<file path="src/rtl/wt_loader_if.sv">
// Write-side handshake bundle for the weight loader.
interface wt_loader_if #(
   parameter int unsigned WIDTH    = 32,
   parameter int unsigned CHANNELS = 8
);
   logic                wr_valid;
   logic [CHANNELS-1:0] wr_selOneHot;
   logic [WIDTH-1:0]    wr_data;
   logic                wr_ready;

   modport master (output wr_valid, wr_selOneHot, wr_data, input wr_ready);
   modport slave  (input wr_valid, wr_selOneHot, wr_data, output wr_ready);
endinterface

</file>
<file path="src/rtl/wt_loader.sv">
// Weight register file: sweeps default weights after reset, then commits
// one-hot-addressed writes one cycle after acceptance.
module wt_loader #(
   parameter int unsigned WIDTH    = 32,
   parameter int unsigned CHANNELS = 8
) (
   input  logic                      clk,
   input  logic                      reset,
   wt_loader_if.slave                wr,
   output logic [CHANNELS*WIDTH-1:0] dataOutBus,
   output logic [CHANNELS-1:0]       update_pulse,
   output logic                      err_onehot,
   output logic                      init_done,
   input  logic                      scan_in0,
   input  logic                      scan_in1,
   input  logic                      scan_in2,
   input  logic                      scan_in3,
   input  logic                      scan_in4,
   input  logic                      scan_enable,
   input  logic                      test_mode,
   output logic                      scan_out0,
   output logic                      scan_out1,
   output logic                      scan_out2,
   output logic                      scan_out3,
   output logic                      scan_out4
);

   localparam int unsigned CW = $clog2(CHANNELS);

   localparam logic [1:0] S_INIT   = 2'd0;
   localparam logic [1:0] S_IDLE   = 2'd1;
   localparam logic [1:0] S_COMMIT = 2'd2;

   logic [1:0]                     state_q, state_d;
   logic [CW-1:0]                  cnt_q, cnt_d;
   logic [CHANNELS-1:0][WIDTH-1:0] wt_q, wt_d;
   logic [CHANNELS-1:0]            update_pulse_q, update_pulse_d;
   logic [CHANNELS-1:0]            sel_q, sel_d;
   logic [WIDTH-1:0]               data_q, data_d;
   logic                           err_onehot_q, err_onehot_d;
   logic                           init_done_q, init_done_d;
   logic                           wr_ready_q, wr_ready_d;
   logic                           sel_onehot_c;
   logic                           unused_dft_c;

   // Captured select is usable only with exactly one bit set.
   assign sel_onehot_c = (sel_q != '0) &&
                         ((sel_q & (sel_q - CHANNELS'(1))) == '0);

   // DFT pins are placeholders for scan insertion.
   assign unused_dft_c = ^{scan_in0, scan_in1, scan_in2, scan_in3, scan_in4,
                           scan_enable, test_mode};

   // Next-state, register-file update and output flags.
   always_comb begin
      state_d        = state_q;
      cnt_d          = cnt_q;
      wt_d           = wt_q;
      update_pulse_d = '0;
      err_onehot_d   = 1'b0;
      sel_d          = sel_q;
      data_d         = data_q;
      init_done_d    = init_done_q;
      case (state_q)
         S_INIT: begin
            wt_d[cnt_q]           = WIDTH'((32'(cnt_q) + 32'd1) << 1);
            update_pulse_d[cnt_q] = 1'b1;
            cnt_d                 = cnt_q + CW'(1);
            if (cnt_q == CW'(CHANNELS - 1)) begin
               state_d     = S_IDLE;
               init_done_d = 1'b1;
               cnt_d       = '0;
            end
         end
         S_IDLE: begin
            if (wr.wr_valid) begin
               sel_d   = wr.wr_selOneHot;
               data_d  = wr.wr_data;
               state_d = S_COMMIT;
            end
         end
         S_COMMIT: begin
            if (sel_onehot_c) begin
               for (int unsigned j = 0; j < CHANNELS; j++) begin
                  if (sel_q[j]) wt_d[j] = data_q;
               end
               update_pulse_d = sel_q;
            end else begin
               err_onehot_d = 1'b1;
            end
            state_d = S_IDLE;
         end
         default: state_d = S_INIT;
      endcase
      wr_ready_d = (state_d == S_IDLE);
   end

   // State and output registers with synchronous reset.
   always_ff @(posedge clk) begin
      if (reset) begin
         state_q        <= S_INIT;
         cnt_q          <= '0;
         wt_q           <= '0;
         update_pulse_q <= '0;
         sel_q          <= '0;
         data_q         <= '0;
         err_onehot_q   <= 1'b0;
         init_done_q    <= 1'b0;
         wr_ready_q     <= 1'b0;
      end else begin
         state_q        <= state_d;
         cnt_q          <= cnt_d;
         wt_q           <= wt_d;
         update_pulse_q <= update_pulse_d;
         sel_q          <= sel_d;
         data_q         <= data_d;
         err_onehot_q   <= err_onehot_d;
         init_done_q    <= init_done_d;
         wr_ready_q     <= wr_ready_d;
      end
   end

   assign dataOutBus   = wt_q;
   assign update_pulse = update_pulse_q;
   assign err_onehot   = err_onehot_q;
   assign init_done    = init_done_q;
   assign wr.wr_ready  = wr_ready_q;
   assign scan_out0    = 1'b0;
   assign scan_out1    = 1'b0;
   assign scan_out2    = 1'b0;
   assign scan_out3    = 1'b0;
   assign scan_out4    = 1'b0;

endmodule

</file>
<file path="src/flat_wrapper.sv">
// flat-port wrapper written by rule: the top's interface ports become plain ports
module wt_loader_flat 
#(
   parameter int unsigned WIDTH    = 32,
   parameter int unsigned CHANNELS = 8
)
  (clk, reset, dataOutBus, update_pulse, err_onehot, init_done, scan_in0, scan_in1, scan_in2, scan_in3, scan_in4, scan_enable, test_mode, scan_out0, scan_out1, scan_out2, scan_out3, scan_out4, wr_wr_valid, wr_wr_selOneHot, wr_wr_data, wr_wr_ready);
  wt_loader_if #(.WIDTH(WIDTH), .CHANNELS(CHANNELS)) wr_i ();
  input  logic clk;
  input  logic reset;
  output logic [CHANNELS*WIDTH-1:0] dataOutBus;
  output logic [CHANNELS-1:0] update_pulse;
  output logic err_onehot;
  output logic init_done;
  input  logic scan_in0;
  input  logic scan_in1;
  input  logic scan_in2;
  input  logic scan_in3;
  input  logic scan_in4;
  input  logic scan_enable;
  input  logic test_mode;
  output logic scan_out0;
  output logic scan_out1;
  output logic scan_out2;
  output logic scan_out3;
  output logic scan_out4;
  input wire logic [$bits(wr_i.wr_valid)-1:0] wr_wr_valid;
  input wire logic [$bits(wr_i.wr_selOneHot)-1:0] wr_wr_selOneHot;
  input wire logic [$bits(wr_i.wr_data)-1:0] wr_wr_data;
  output wire logic [$bits(wr_i.wr_ready)-1:0] wr_wr_ready;
  assign wr_i.wr_valid = wr_wr_valid;
  assign wr_i.wr_selOneHot = wr_wr_selOneHot;
  assign wr_i.wr_data = wr_wr_data;
  assign wr_wr_ready = wr_i.wr_ready;
  wt_loader #(.WIDTH(WIDTH), .CHANNELS(CHANNELS)) u_core (.clk(clk), .reset(reset), .wr(wr_i), .dataOutBus(dataOutBus), .update_pulse(update_pulse), .err_onehot(err_onehot), .init_done(init_done), .scan_in0(scan_in0), .scan_in1(scan_in1), .scan_in2(scan_in2), .scan_in3(scan_in3), .scan_in4(scan_in4), .scan_enable(scan_enable), .test_mode(test_mode), .scan_out0(scan_out0), .scan_out1(scan_out1), .scan_out2(scan_out2), .scan_out3(scan_out3), .scan_out4(scan_out4));
endmodule
</file>
<file path="config.mk">
export PLATFORM = ihp-sg13g2
export DESIGN_NAME = wt_loader_flat
export DESIGN_NICKNAME = d
export VERILOG_FILES = /design/src/rtl/wt_loader_if.sv /design/src/rtl/wt_loader.sv /design/src/flat_wrapper.sv
export SDC_FILE = /design/constraint.sdc
export NUM_CORES = 1
export LEC_CHECK = 0
export ABC_AREA = 1
export BUFFER_PORTS_ARGS = -buffer_cell sg13g2_buf_2
export CORE_ASPECT_RATIO = 0.6
export CORE_MARGIN = 20
export CORE_UTILIZATION = 50
export DETAILED_ROUTE_END_ITERATION = 10
export PLACE_DENSITY = 0.78
export SYNTH_ARGS = -nofsm -noshare
export SYNTH_HDL_FRONTEND = slang
export SYNTH_SLANG_ARGS = --single-unit
</file>
<file path="constraint.sdc">
create_clock -name clk -period 1.4 [get_ports clk]
set_clock_uncertainty 0.05 [all_clocks]
set_input_delay 0.14 -clock clk [delete_from_list [all_inputs] [get_ports clk]]
set_output_delay 0.14 -clock clk [all_outputs]
set_load 0.01 [all_outputs]
</file>
==> results of run 1 <==
[worst max path at each step]
stage	cells after the start	end
final	15	u_core.dataOutBus[231]$_SDFFE_PP0P_
after global routing	16	u_core.dataOutBus[231]$_SDFFE_PP0P_
after CTS	13	u_core.dataOutBus[61]$_SDFFE_PP0P_
after detailed placement	13	u_core.dataOutBus[61]$_SDFFE_PP0P_
after global placement	13	u_core.dataOutBus[221]$_SDFFE_PP0P_
after floorplan	12	u_core.dataOutBus[162]$_SDFFE_PP0P_
[layout make-up]
class	instances	area, µm²
sequential	311	15240
inverter	131	909.0
clock buffer	49	2223
clock inverter	1	5.443
timing repair buffer	608	7720
multi-input combinational	1035	10300
fill	2141	13140
tie	316	2293
[critical path: stages (launching register included)]
cell	delay, ns
dfrbpq_1	0.19
inv_1	0.07
nand3_1	0.13
nor2_2	0.10
buf_1	0.09
nand3_1	0.06
nand3_1	0.06
nand2_2	0.09
buf_8	0.11
buf_1	0.07
nand2_2	0.05
buf_16	0.10
inv_16	0.04
buf_16	0.08
nor2_1	0.11
nor3_2	0.06
[what timing repair did]
item,4_1_cts,5_1_grt
setup endpoints to repair,259,266
hold endpoints to repair,10,0
pin swaps,68,15
gates resized for setup,301,95
hold buffers,10,0
setup buffers,22,6
[power by group through the flow]
stage | registers [mW] | logic (mW) | clock network [mW]
final | 12.7 | 2.19 | 7.78
after floorplan | 12.8 | 0.901 | 0
after CTS | 12.7 | 2.05 | 7.78
after global placement | 12.8 | 1.65 | 0
after detailed placement | 12.8 | 1.69 | 0
after global routing | 12.8 | 2.37 | 8.09
[registers in the layout, indices dropped and copies added (netlist names)]
register / count
u_core.data_q: 32
u_core.init_done: 1
u_core.update_pulse: 8
u_core.err_onehot: 1
u_core.sel_q: 8
u_core.state_q: 2
u_core.dataOutBus: 256
u_core.cnt_q: 3
[cells by family (layout without fill, tap and decap cells)]
family / count (synthesis) / in the layout / share of synthesized area [%]
AND/OR/NAND/NOR: 929 / 929 / 29.94
flip-flops: 311 / 311 / 57.08
buffers and inverters: 260 / 789 / 9.292
XOR/XNOR: 1 / 1 / 0.05438
other: 2 / 316 / 0.05438
AO/OA/AOI/OAI: 105 / 105 / 3.582
[layer usage]
layer | track usage, % | share of wire (%) | vias to the layer above
Metal1 | - | - | 6746
Metal2 | 29.86 | 52 | 6163
Metal3 | 19.50 | 43 | 434
Metal4 | 0.3491 | 4.1 | 0
Metal5 | 0 | 0 | -
[cell usage after synthesis, types with 22 or more instances]
library cell,n
nand2_1,80
nor2_1,412
nor3_1,193
nor2b_2,37
a21oi_1,54
nand4_1,65
dfrbpq_1,311
inv_1,124
buf_8,37
nor2_2,25
o21ai_1,50
nor2b_1,27
buf_1,60
nand2_2,80
buf_4,22
[through the flow]
step	hold WS, ns	util [%]
3_5_place_dp	0.2293	63.73
4_1_cts	0.0006589	73.22
6_report	0.02799	74.65
5_1_grt	0.001481	74.65
2_1_floorplan	0.2159	-
3_3_place_gp	0.2240	63.73
[cell usage in the layout (no fill, tap or decap)]
master           n
buf_2          335
tiehi          311
dfrbpq_1       309
nor2_1         293
buf_1          148
nor2_2         144
nor3_2         121
inv_1          116
buf_16          88
nand2_2         83
nand2_1         77
nor3_1          74
nand4_1         65
buf_8           63
a21oi_1         53
o21ai_1         50
nor2b_2         44
nor2b_1         20
buf_4           13
dlygate4sd3_1   10
inv_2            9
inv_16           6
nand3_1          5
tielo            5
nand2b_1         3
dfrbpq_2         2
a21oi_2          1
xnor2_1          1
inv_4            1
a21o_1           1
==> impl_metrics.ini, run 1 <==
[sta]
finalSetupTns_ns = -25.90
rsz0062_at_grt = true
drv_fanout = 0
worst_slack_ns = -0.1989
timing.slew.headroom_pct = 85.93
setup_viol = 261
drv_slew = 0
max_freq_mhz = 625.4
layout_worst_path_cycle_share_pct = 114.2
tightest_slew_ns = 0.3527
hold_viol = 0
min_period_ns = 1.599

[clocking]
cts-root-buf = buf_16
cts_tree = done
clock-sinks = 311
cts_htree_levels = 3
cts_buffer_depth = 3
cts_buffers = 48
clkTransAtPathRegs_ns = 0.02
clkLatencyLatePin_ns = 0.27

[floorplan]
rows = 46
die_y_um = 219.0
core_area_um2 = 51830
n_tap_cell = 0
die_area_um2 = 74080
die_w_um = 338.3
start_util_pct = 51.50
ios = 322

[setup_path]
rr_worst_depth = 15
r2r-end = u_core.dataOutBus[231]$_SDFFE_PP0P_
r2r_slack_ns = -0.20
cp.arrival_ns = 1.68
end_kind = flip-flop
cp-start-kind = flip-flop
worstSetupPathType = flip-flop to flip-flop
r2r_start = u_core.sel_q[2]$_SDFFE_PP0P_
worstSetupStartpoint = u_core.sel_q[2]$_SDFFE_PP0P_
cp_max_fo = 8
crit_required_ns = 1.48

[min_path]
min_path_cells = 3
min_from = wr_wr_data[9]
hold_end = u_core.data_q[9]$_SDFFE_PP0P_
hold_class = input pin to flip-flop

[route]
drt-total-wl_um = 71330
wl_per_cell_um = 29.10
wl_metal2_um = 37390
drc = 0
antenna_left = 0
via_per_inst = 5.444
firstDrtPassIters = 5
vias = 13340
drtIter0Drc = 732
wl_metal3_um = 31030
wl_metal4_um = 2919

[placed_design]
dp_cells = 2363
dp_slack_ns = -0.2238
port_buffers = 309
placed_cell_area_um2 = 33030
gp_congestion = 0.5523
dp_hpwl_um = 53630

[yosys]
yosysTopAreaCell = dfrbpq_1
ys.flop_type = dfrbpq_1
postSynthCellCount = 1608
syn_area_um2 = 26690
ys_seq_elements = 311
synth_area_leaders = dfrbpq_1 (57%), nor2_1 (11%), nor3_1 (6.6%)
seq_area_frac_synth_pct = 57.08
postSynthAreaPerCell_um2 = 16.60
yosys_warnings = 1
synth_cell_types = 26
synth_top_area_share_pct = 57.08

[global_routing]
grt_pass1_vias = 13710
grt_antenna_before_repair = 0
grt_max_degree = 9
grt_pass1_wl_um = 104700
grt-ovfl-total = 0
grt_usage_pct = 12.18

[pwr]
total_power_mw = 22.71
netSwitchingFraction_pct = 17.73
intPower_mw = 18.68
p_leak_nw = 1169
vdd_drop_max_v = 0.02132
p_clk_share_pct = 34.3
share_comb_of_total_power_pct = 9.7
seqPwrFrac_pct = 56.1
power_switching_mw = 4.026
power_density_nw_per_um2 = 587.0

[final_layout]
drive_gt1_share_pct = 37.13
layoutNonFillerInstCount = 2451
fin_nets = 2501
n_antenna_cell = 0
synthToLayoutAreaGrowth_pct = 44.94
fin_area_um2 = 38690

[job]
maxCapViolCount = 0

[outcome]
outcome = finished with violations
violations = setup timing
Power figures use the tool's default switching activity.
==> run 2: changes to the inputs <==
--- a/config.mk
+++ b/config.mk
@@ -8,10 +8,11 @@
 export ABC_AREA = 1
 export BUFFER_PORTS_ARGS = -buffer_cell sg13g2_buf_2
 export CORE_ASPECT_RATIO = 0.6
-export CORE_MARGIN = 20
 export CORE_UTILIZATION = 50
 export DETAILED_ROUTE_END_ITERATION = 10
 export PLACE_DENSITY = 0.78
+export SETUP_SLACK_MARGIN = 0.1
+export SKIP_CTS_REPAIR_TIMING = 1
 export SYNTH_ARGS = -nofsm -noshare
 export SYNTH_HDL_FRONTEND = slang
 export SYNTH_SLANG_ARGS = --single-unit
==> impl_metrics.ini, run 2 (synthesis gave the netlist of run 1 again) <==
[final_layout]
drive_gt1_share_pct = 39.47
fin_nets = 2495
largest_reg_flops = 256
utilization_pct = 74.97
layout_common_cells = buf_2 (340), tiehi (311), dfrbpq_1 (308)
final_common_cell = buf_2
n_antenna_cell = 0
synthToLayoutAreaGrowth_pct = 45.33
fill_cells = 2106
layoutNonFillerInstCount = 2445

[route]
drt-total-wl_um = 70860
vias = 13330
wl_per_cell_um = 28.98
via_per_inst = 5.452
drtIter0Drc = 960
wl_metal2_um = 38280
firstDrtPassIters = 5
antenna_left = 0
wl_metal4_um = 2341
wl_metal3_um = 30210
drc = 0

[pwr]
intPower_mw = 18.81
seqPwrFrac_pct = 55.8
total_power_mw = 22.88
power_switching_mw = 4.074
share_comb_of_total_power_pct = 10.3
netSwitchingFraction_pct = 17.80
p_clk_share_pct = 34.0
vdd_drop_max_v = 0.05899
p_leak_nw = 1163
power_density_nw_per_um2 = 589.8

[placed_design]
dp_hpwl_um = 53000
dp_slack_ns = -0.3273
dp_cells = 2369
port_buffers = 309
gp_congestion = 0.5682

[setup_path]
r2r_slack_ns = -0.23
cp-start-kind = flip-flop
path_buf_inv = 4
r2r_start = u_core.sel_q[1]$_SDFFE_PP0P_
cp_slowest_cell = dfrbpq_2
worstSetupPathType = flip-flop to flip-flop
cp.arrival_ns = 1.70
rr_worst_depth = 14
r2r-end = u_core.dataOutBus[151]$_SDFFE_PP0P_
critical_path.top_delay_family = simple AND/OR/NAND/NOR gates
crit_required_ns = 1.47
path_cells = nor2_2 -> nand3_1 -> nor2_2 -> nor2_2 -> nor2_2 -> nand3_1 -> nand2_2 -> buf_8 -> nand2_2 -> inv_4 -> buf_16 -> buf_16 -> nor2_1 -> nor3_1
crit_cells = 14
end_kind = flip-flop
cp_max_fo = 8
cp_common_cell = nor2_2
slowest_delay_ns = 0.19

[sta]
setup_viol = 264
worst_slack_ns = -0.2344
drv_fanout = 0
layout_worst_path_cycle_share_pct = 116.7
drv_slew = 0
tightest_slew_ns = 0.3062
timing.slew.headroom_pct = 87.79
rsz0062_at_grt = true
min_period_ns = 1.634
max_freq_mhz = 611.8
hold_viol = 0
finalSetupTns_ns = -43.05

[floorplan]
ios = 322
core_area_um2 = 51750
rows = 46
die_area_um2 = 71320
die_w_um = 333.3
die_y_um = 214.0
n_tap_cell = 0
start_util_pct = 51.58

[min_path]
min_path_cells = 3
hold_class = input pin to flip-flop
min_from = wr_wr_data[7]
hold_end = u_core.data_q[7]$_SDFFE_PP0P_

[clocking]
clkTransAtPathRegs_ns = 0.02
clock-sinks = 311
cts_tree = done
cts_htree_levels = 3
cts-root-buf = buf_16
cts_buffers = 48
clkLatencyLatePin_ns = 0.27
cts_buffer_depth = 3

[outcome]
violations = setup timing
outcome = finished with violations

[global_routing]
grt_pass1_wl_um = 98520
grt_pass1_vias = 13380
grt-ovfl-total = 0
grt_max_degree = 9
grt_usage_pct = 11.87
grt_antenna_before_repair = 0

[job]
maxCapViolCount = 0
-- run 2: cell count changes in the layout (fill, tap and decap cells not counted), sizes merged --
cell         previous run  this run
buf                   647       651
dlygate4sd3            10         0
-- run 2: power groups by stage --
stage | Sequential (mW) | Clock (mW) | Combinational (mW)
6_report | 12.8 | 7.77 | 2.35
5_1_grt | 12.8 | 8.11 | 2.52
4_1_cts | 12.7 | 7.77 | 1.75
3_5_place_dp | 12.8 | 0 | 1.73
3_3_place_gp | 12.8 | 0 | 1.68
2_1_floorplan | 12.8 | 0 | 0.902
-- run 2: how the worst max path moves through the flow --
stage                     slack, ns                          from                             endpoint
final                         -0.23  u_core.sel_q[1]$_SDFFE_PP0P_  u_core.dataOutBus[151]$_SDFFE_PP0P_
after floorplan                0.10  u_core.sel_q[0]$_SDFFE_PP0P_  u_core.dataOutBus[162]$_SDFFE_PP0P_
after detailed placement      -0.33  u_core.sel_q[0]$_SDFFE_PP0P_  u_core.dataOutBus[126]$_SDFFE_PP0P_
after global routing          -0.36  u_core.sel_q[1]$_SDFFE_PP0P_    u_core.dataOutBus[1]$_SDFFE_PP0P_
after global placement        -0.17  u_core.sel_q[0]$_SDFFE_PP0P_  u_core.dataOutBus[126]$_SDFFE_PP0P_
after CTS                     -0.35  u_core.sel_q[0]$_SDFFE_PP0P_  u_core.dataOutBus[126]$_SDFFE_PP0P_
-- run 2: stage by stage --
| stage | cell area [µm²] | hold WS (ns) |
|---|---|---|
| final | 38790 | 0.03326 |
| after global routing | 38790 | 0.004056 |
| after CTS | 35460 | -0.003931 |
| after detailed placement | 33230 | 0.2277 |
| after global placement | 33220 | 0.2254 |
| after floorplan | 28970 | 0.2159 |
-- run 2: tightest hold or removal path, delay by kind of cell --
family | cells | cell delay (ns)
AOI/OAI and AO/OA | 2 | 0.11
buffers and inverters | 1 | 0.06
-- run 2: layer usage --
metal,share of wire (%),global-route usage (%),vias up
Metal2,54,29.11,6202
Metal5,0.045,0,-
Metal1,-,-,6730
Metal3,43,19.30,393
Metal4,3.3,0.1402,5
-- run 2: cell type report --
cell class                      count  area (µm²)  area share, %
Clock buffer                       49        2223          5.729
Clock inverter                      1       5.443        0.01403
Inverter                          131       834.6          2.151
Multi-Input combinational cell   1035       10560          27.21
Sequential cell                   311       15240          39.29
Tie cell                          316        2293          5.912
Timing Repair Buffer              602        7640          19.70
==> run 3: changes to the inputs <==
--- a/config.mk
+++ b/config.mk
@@ -10,7 +10,7 @@
 export CORE_ASPECT_RATIO = 0.6
 export CORE_UTILIZATION = 50
 export DETAILED_ROUTE_END_ITERATION = 10
-export PLACE_DENSITY = 0.78
+export PLACE_DENSITY = 0.79
 export SETUP_SLACK_MARGIN = 0.1
 export SKIP_CTS_REPAIR_TIMING = 1
 export SYNTH_ARGS = -nofsm -noshare
==> impl_metrics.ini, run 3 (synthesis gave the netlist of run 1 again) <==
[clocking]
cts_tree = done
cts_htree_levels = 3
clkLatencyLatePin_ns = 0.27
cts_buffer_depth = 3
cts_buffers = 48
clkTransAtPathRegs_ns = 0.03
cts-root-buf = buf_16
clock-sinks = 311

[floorplan]
ios = 322
die_y_um = 214.0
rows = 46
die_w_um = 333.3
n_tap_cell = 0
start_util_pct = 51.58
die_area_um2 = 71320
core_area_um2 = 51750

[sta]
layout_worst_path_cycle_share_pct = 118.9
min_period_ns = 1.665
worst_slack_ns = -0.2653
drv_fanout = 0
tightest_slew_ns = 0.2928
rsz0062_at_grt = true
drv_slew = 0
timing.slew.headroom_pct = 88.32
setup_viol = 264
hold_viol = 0
max_freq_mhz = 600.5

[job]
maxCapViolCount = 0

[route]
wl_per_cell_um = 31.12
vias = 13900
drt-total-wl_um = 76030
drc = 0
firstDrtPassIters = 5
via_per_inst = 5.688
drtIter0Drc = 957
antenna_left = 0

[setup_path]
path_cells = nor2_2 -> nand3_1 -> nor2_2 -> nor2_1 -> nor2_2 -> nand3_1 -> nand2_2 -> buf_8 -> nand2_2 -> inv_8 -> buf_16 -> buf_16 -> nor2_2 -> nor3_2
end_kind = flip-flop
cp_max_fo = 8
cp_slowest_cell = dfrbpq_2
crit_required_ns = 1.47
path_buf_inv = 4
r2r_start = u_core.sel_q[1]$_SDFFE_PP0P_
worstSetupPathType = flip-flop to flip-flop
critical_path.top_delay_family = simple AND/OR/NAND/NOR gates
crit_cells = 14
cp-start-kind = flip-flop
rr_worst_depth = 14
cp.arrival_ns = 1.74
worstSetupStartpoint = u_core.sel_q[1]$_SDFFE_PP0P_
slowest_delay_ns = 0.19
cp_common_cell = nor2_2

[pwr]
vdd_drop_max_v = 0.009970
p_leak_nw = 1157
power_density_nw_per_um2 = 580.4

[placed_design]
port_buffers = 309
placed_cell_area_um2 = 33010
dp_hpwl_um = 53030
dp_cells = 2366
gp_congestion = 0.5661

[global_routing]
grt_pass1_vias = 13360
grt_usage_pct = 11.79
grt_pass1_wl_um = 97980
grt_max_degree = 9
grt-ovfl-total = 0
grt_antenna_before_repair = 0

[min_path]
hold_class = input pin to flip-flop
min_path_cells = 3
min_from = wr_wr_data[9]

[final_layout]
fin_area_um2 = 39340
fin_nets = 2493
synthToLayoutAreaGrowth_pct = 47.38
layout_common_cells = buf_2 (343), tiehi (311), dfrbpq_1 (309)
drive_gt1_share_pct = 42.53
multiInputGateArea_um2 = 10830
final_common_cell = buf_2
largest_reg_flops = 256
utilization_pct = 76.03
fill_cells = 2017
seqCellArea_um2 = 15240
n_antenna_cell = 0
layoutNonFillerInstCount = 2443

[outcome]
violations = setup timing
outcome = finished with violations
==> run 3: cell count changes in the layout (fill, tap and decap cells not counted), moves of 4 or more <==
cell	before	now
buf_1	148	143
buf_16	90	102
buf_8	62	49
inv_1	124	119
inv_2	2	6
nor2_1	270	208
nor2_2	167	229
nor2b_1	8	14
nor2b_2	56	50
nor3_1	61	53
nor3_2	134	142
==> run 3: area by class of cell <==
class                      count  share of cell area [%]
sequential                   311                   38.74
multi-input combinational   1035                   27.54
timing repair buffer         600                   20.04
tie                          316                   5.829
clock buffer                  49                   5.650
inverter                     131                   2.195
clock inverter                 1                 0.01384
==> run 3: worst paths after layout <==
check	end	slack [ns]
worst max-delay path	u_core.dataOutBus[24]$_SDFFE_PP0P_	-0.27
worst min-delay path	u_core.data_q[9]$_SDFFE_PP0P_	0.03
worst max register to register	u_core.dataOutBus[24]$_SDFFE_PP0P_	-0.27
worst min register to register	u_core.data_q[14]$_SDFFE_PP0P_	0.24
==> run 3: stage by stage <==
step,hold slack [ns],power (mW),TNS [ns],setup WS [ns]
global placement,0.2248,14.45,-17.71,-0.1483
global route,0.003409,23.34,-62.34,-0.3448
CTS,-0.002726,22.20,-30.17,-0.3400
detailed placement,0.2277,14.50,-27.00,-0.3246
floorplan,0.2159,13.74,0,0.1043
finish,0.03106,22.83,-38.81,-0.2653
==> run 3: power breakdown <==
group          internal [mW]  switching, mW  total [mW]
clock                   5.10           2.72        7.81
sequential              12.6          0.192        12.8
combinational           1.03           1.23        2.26
==> run 3: metal layers <==
| metal | GRT usage, % | wire length, µm | vias to the layer above | share of wire (%) |
|---|---|---|---|---|
| Metal1 | - | - | 6722 | - |
| Metal2 | 28.56 | 40050 | 6605 | 53 |
| Metal3 | 19.46 | 31950 | 555 | 42 |
| Metal4 | 0.1036 | 4001 | 14 | 5.3 |
| Metal5 | 0 | 31 | - | 0.041 |
==> run 3: worst reg2reg max path, stage by stage, from the launching register on <==
cell      delay, ns
dfrbpq_2       0.19
nor2_2         0.08
nand3_1        0.13
nor2_2         0.13
nor2_1         0.07
nor2_2         0.06
nand3_1        0.10
nand2_2        0.07
buf_8          0.09
nand2_2        0.13
inv_8          0.10
buf_16         0.10
buf_16         0.07
nor2_2         0.04
nor3_2         0.13
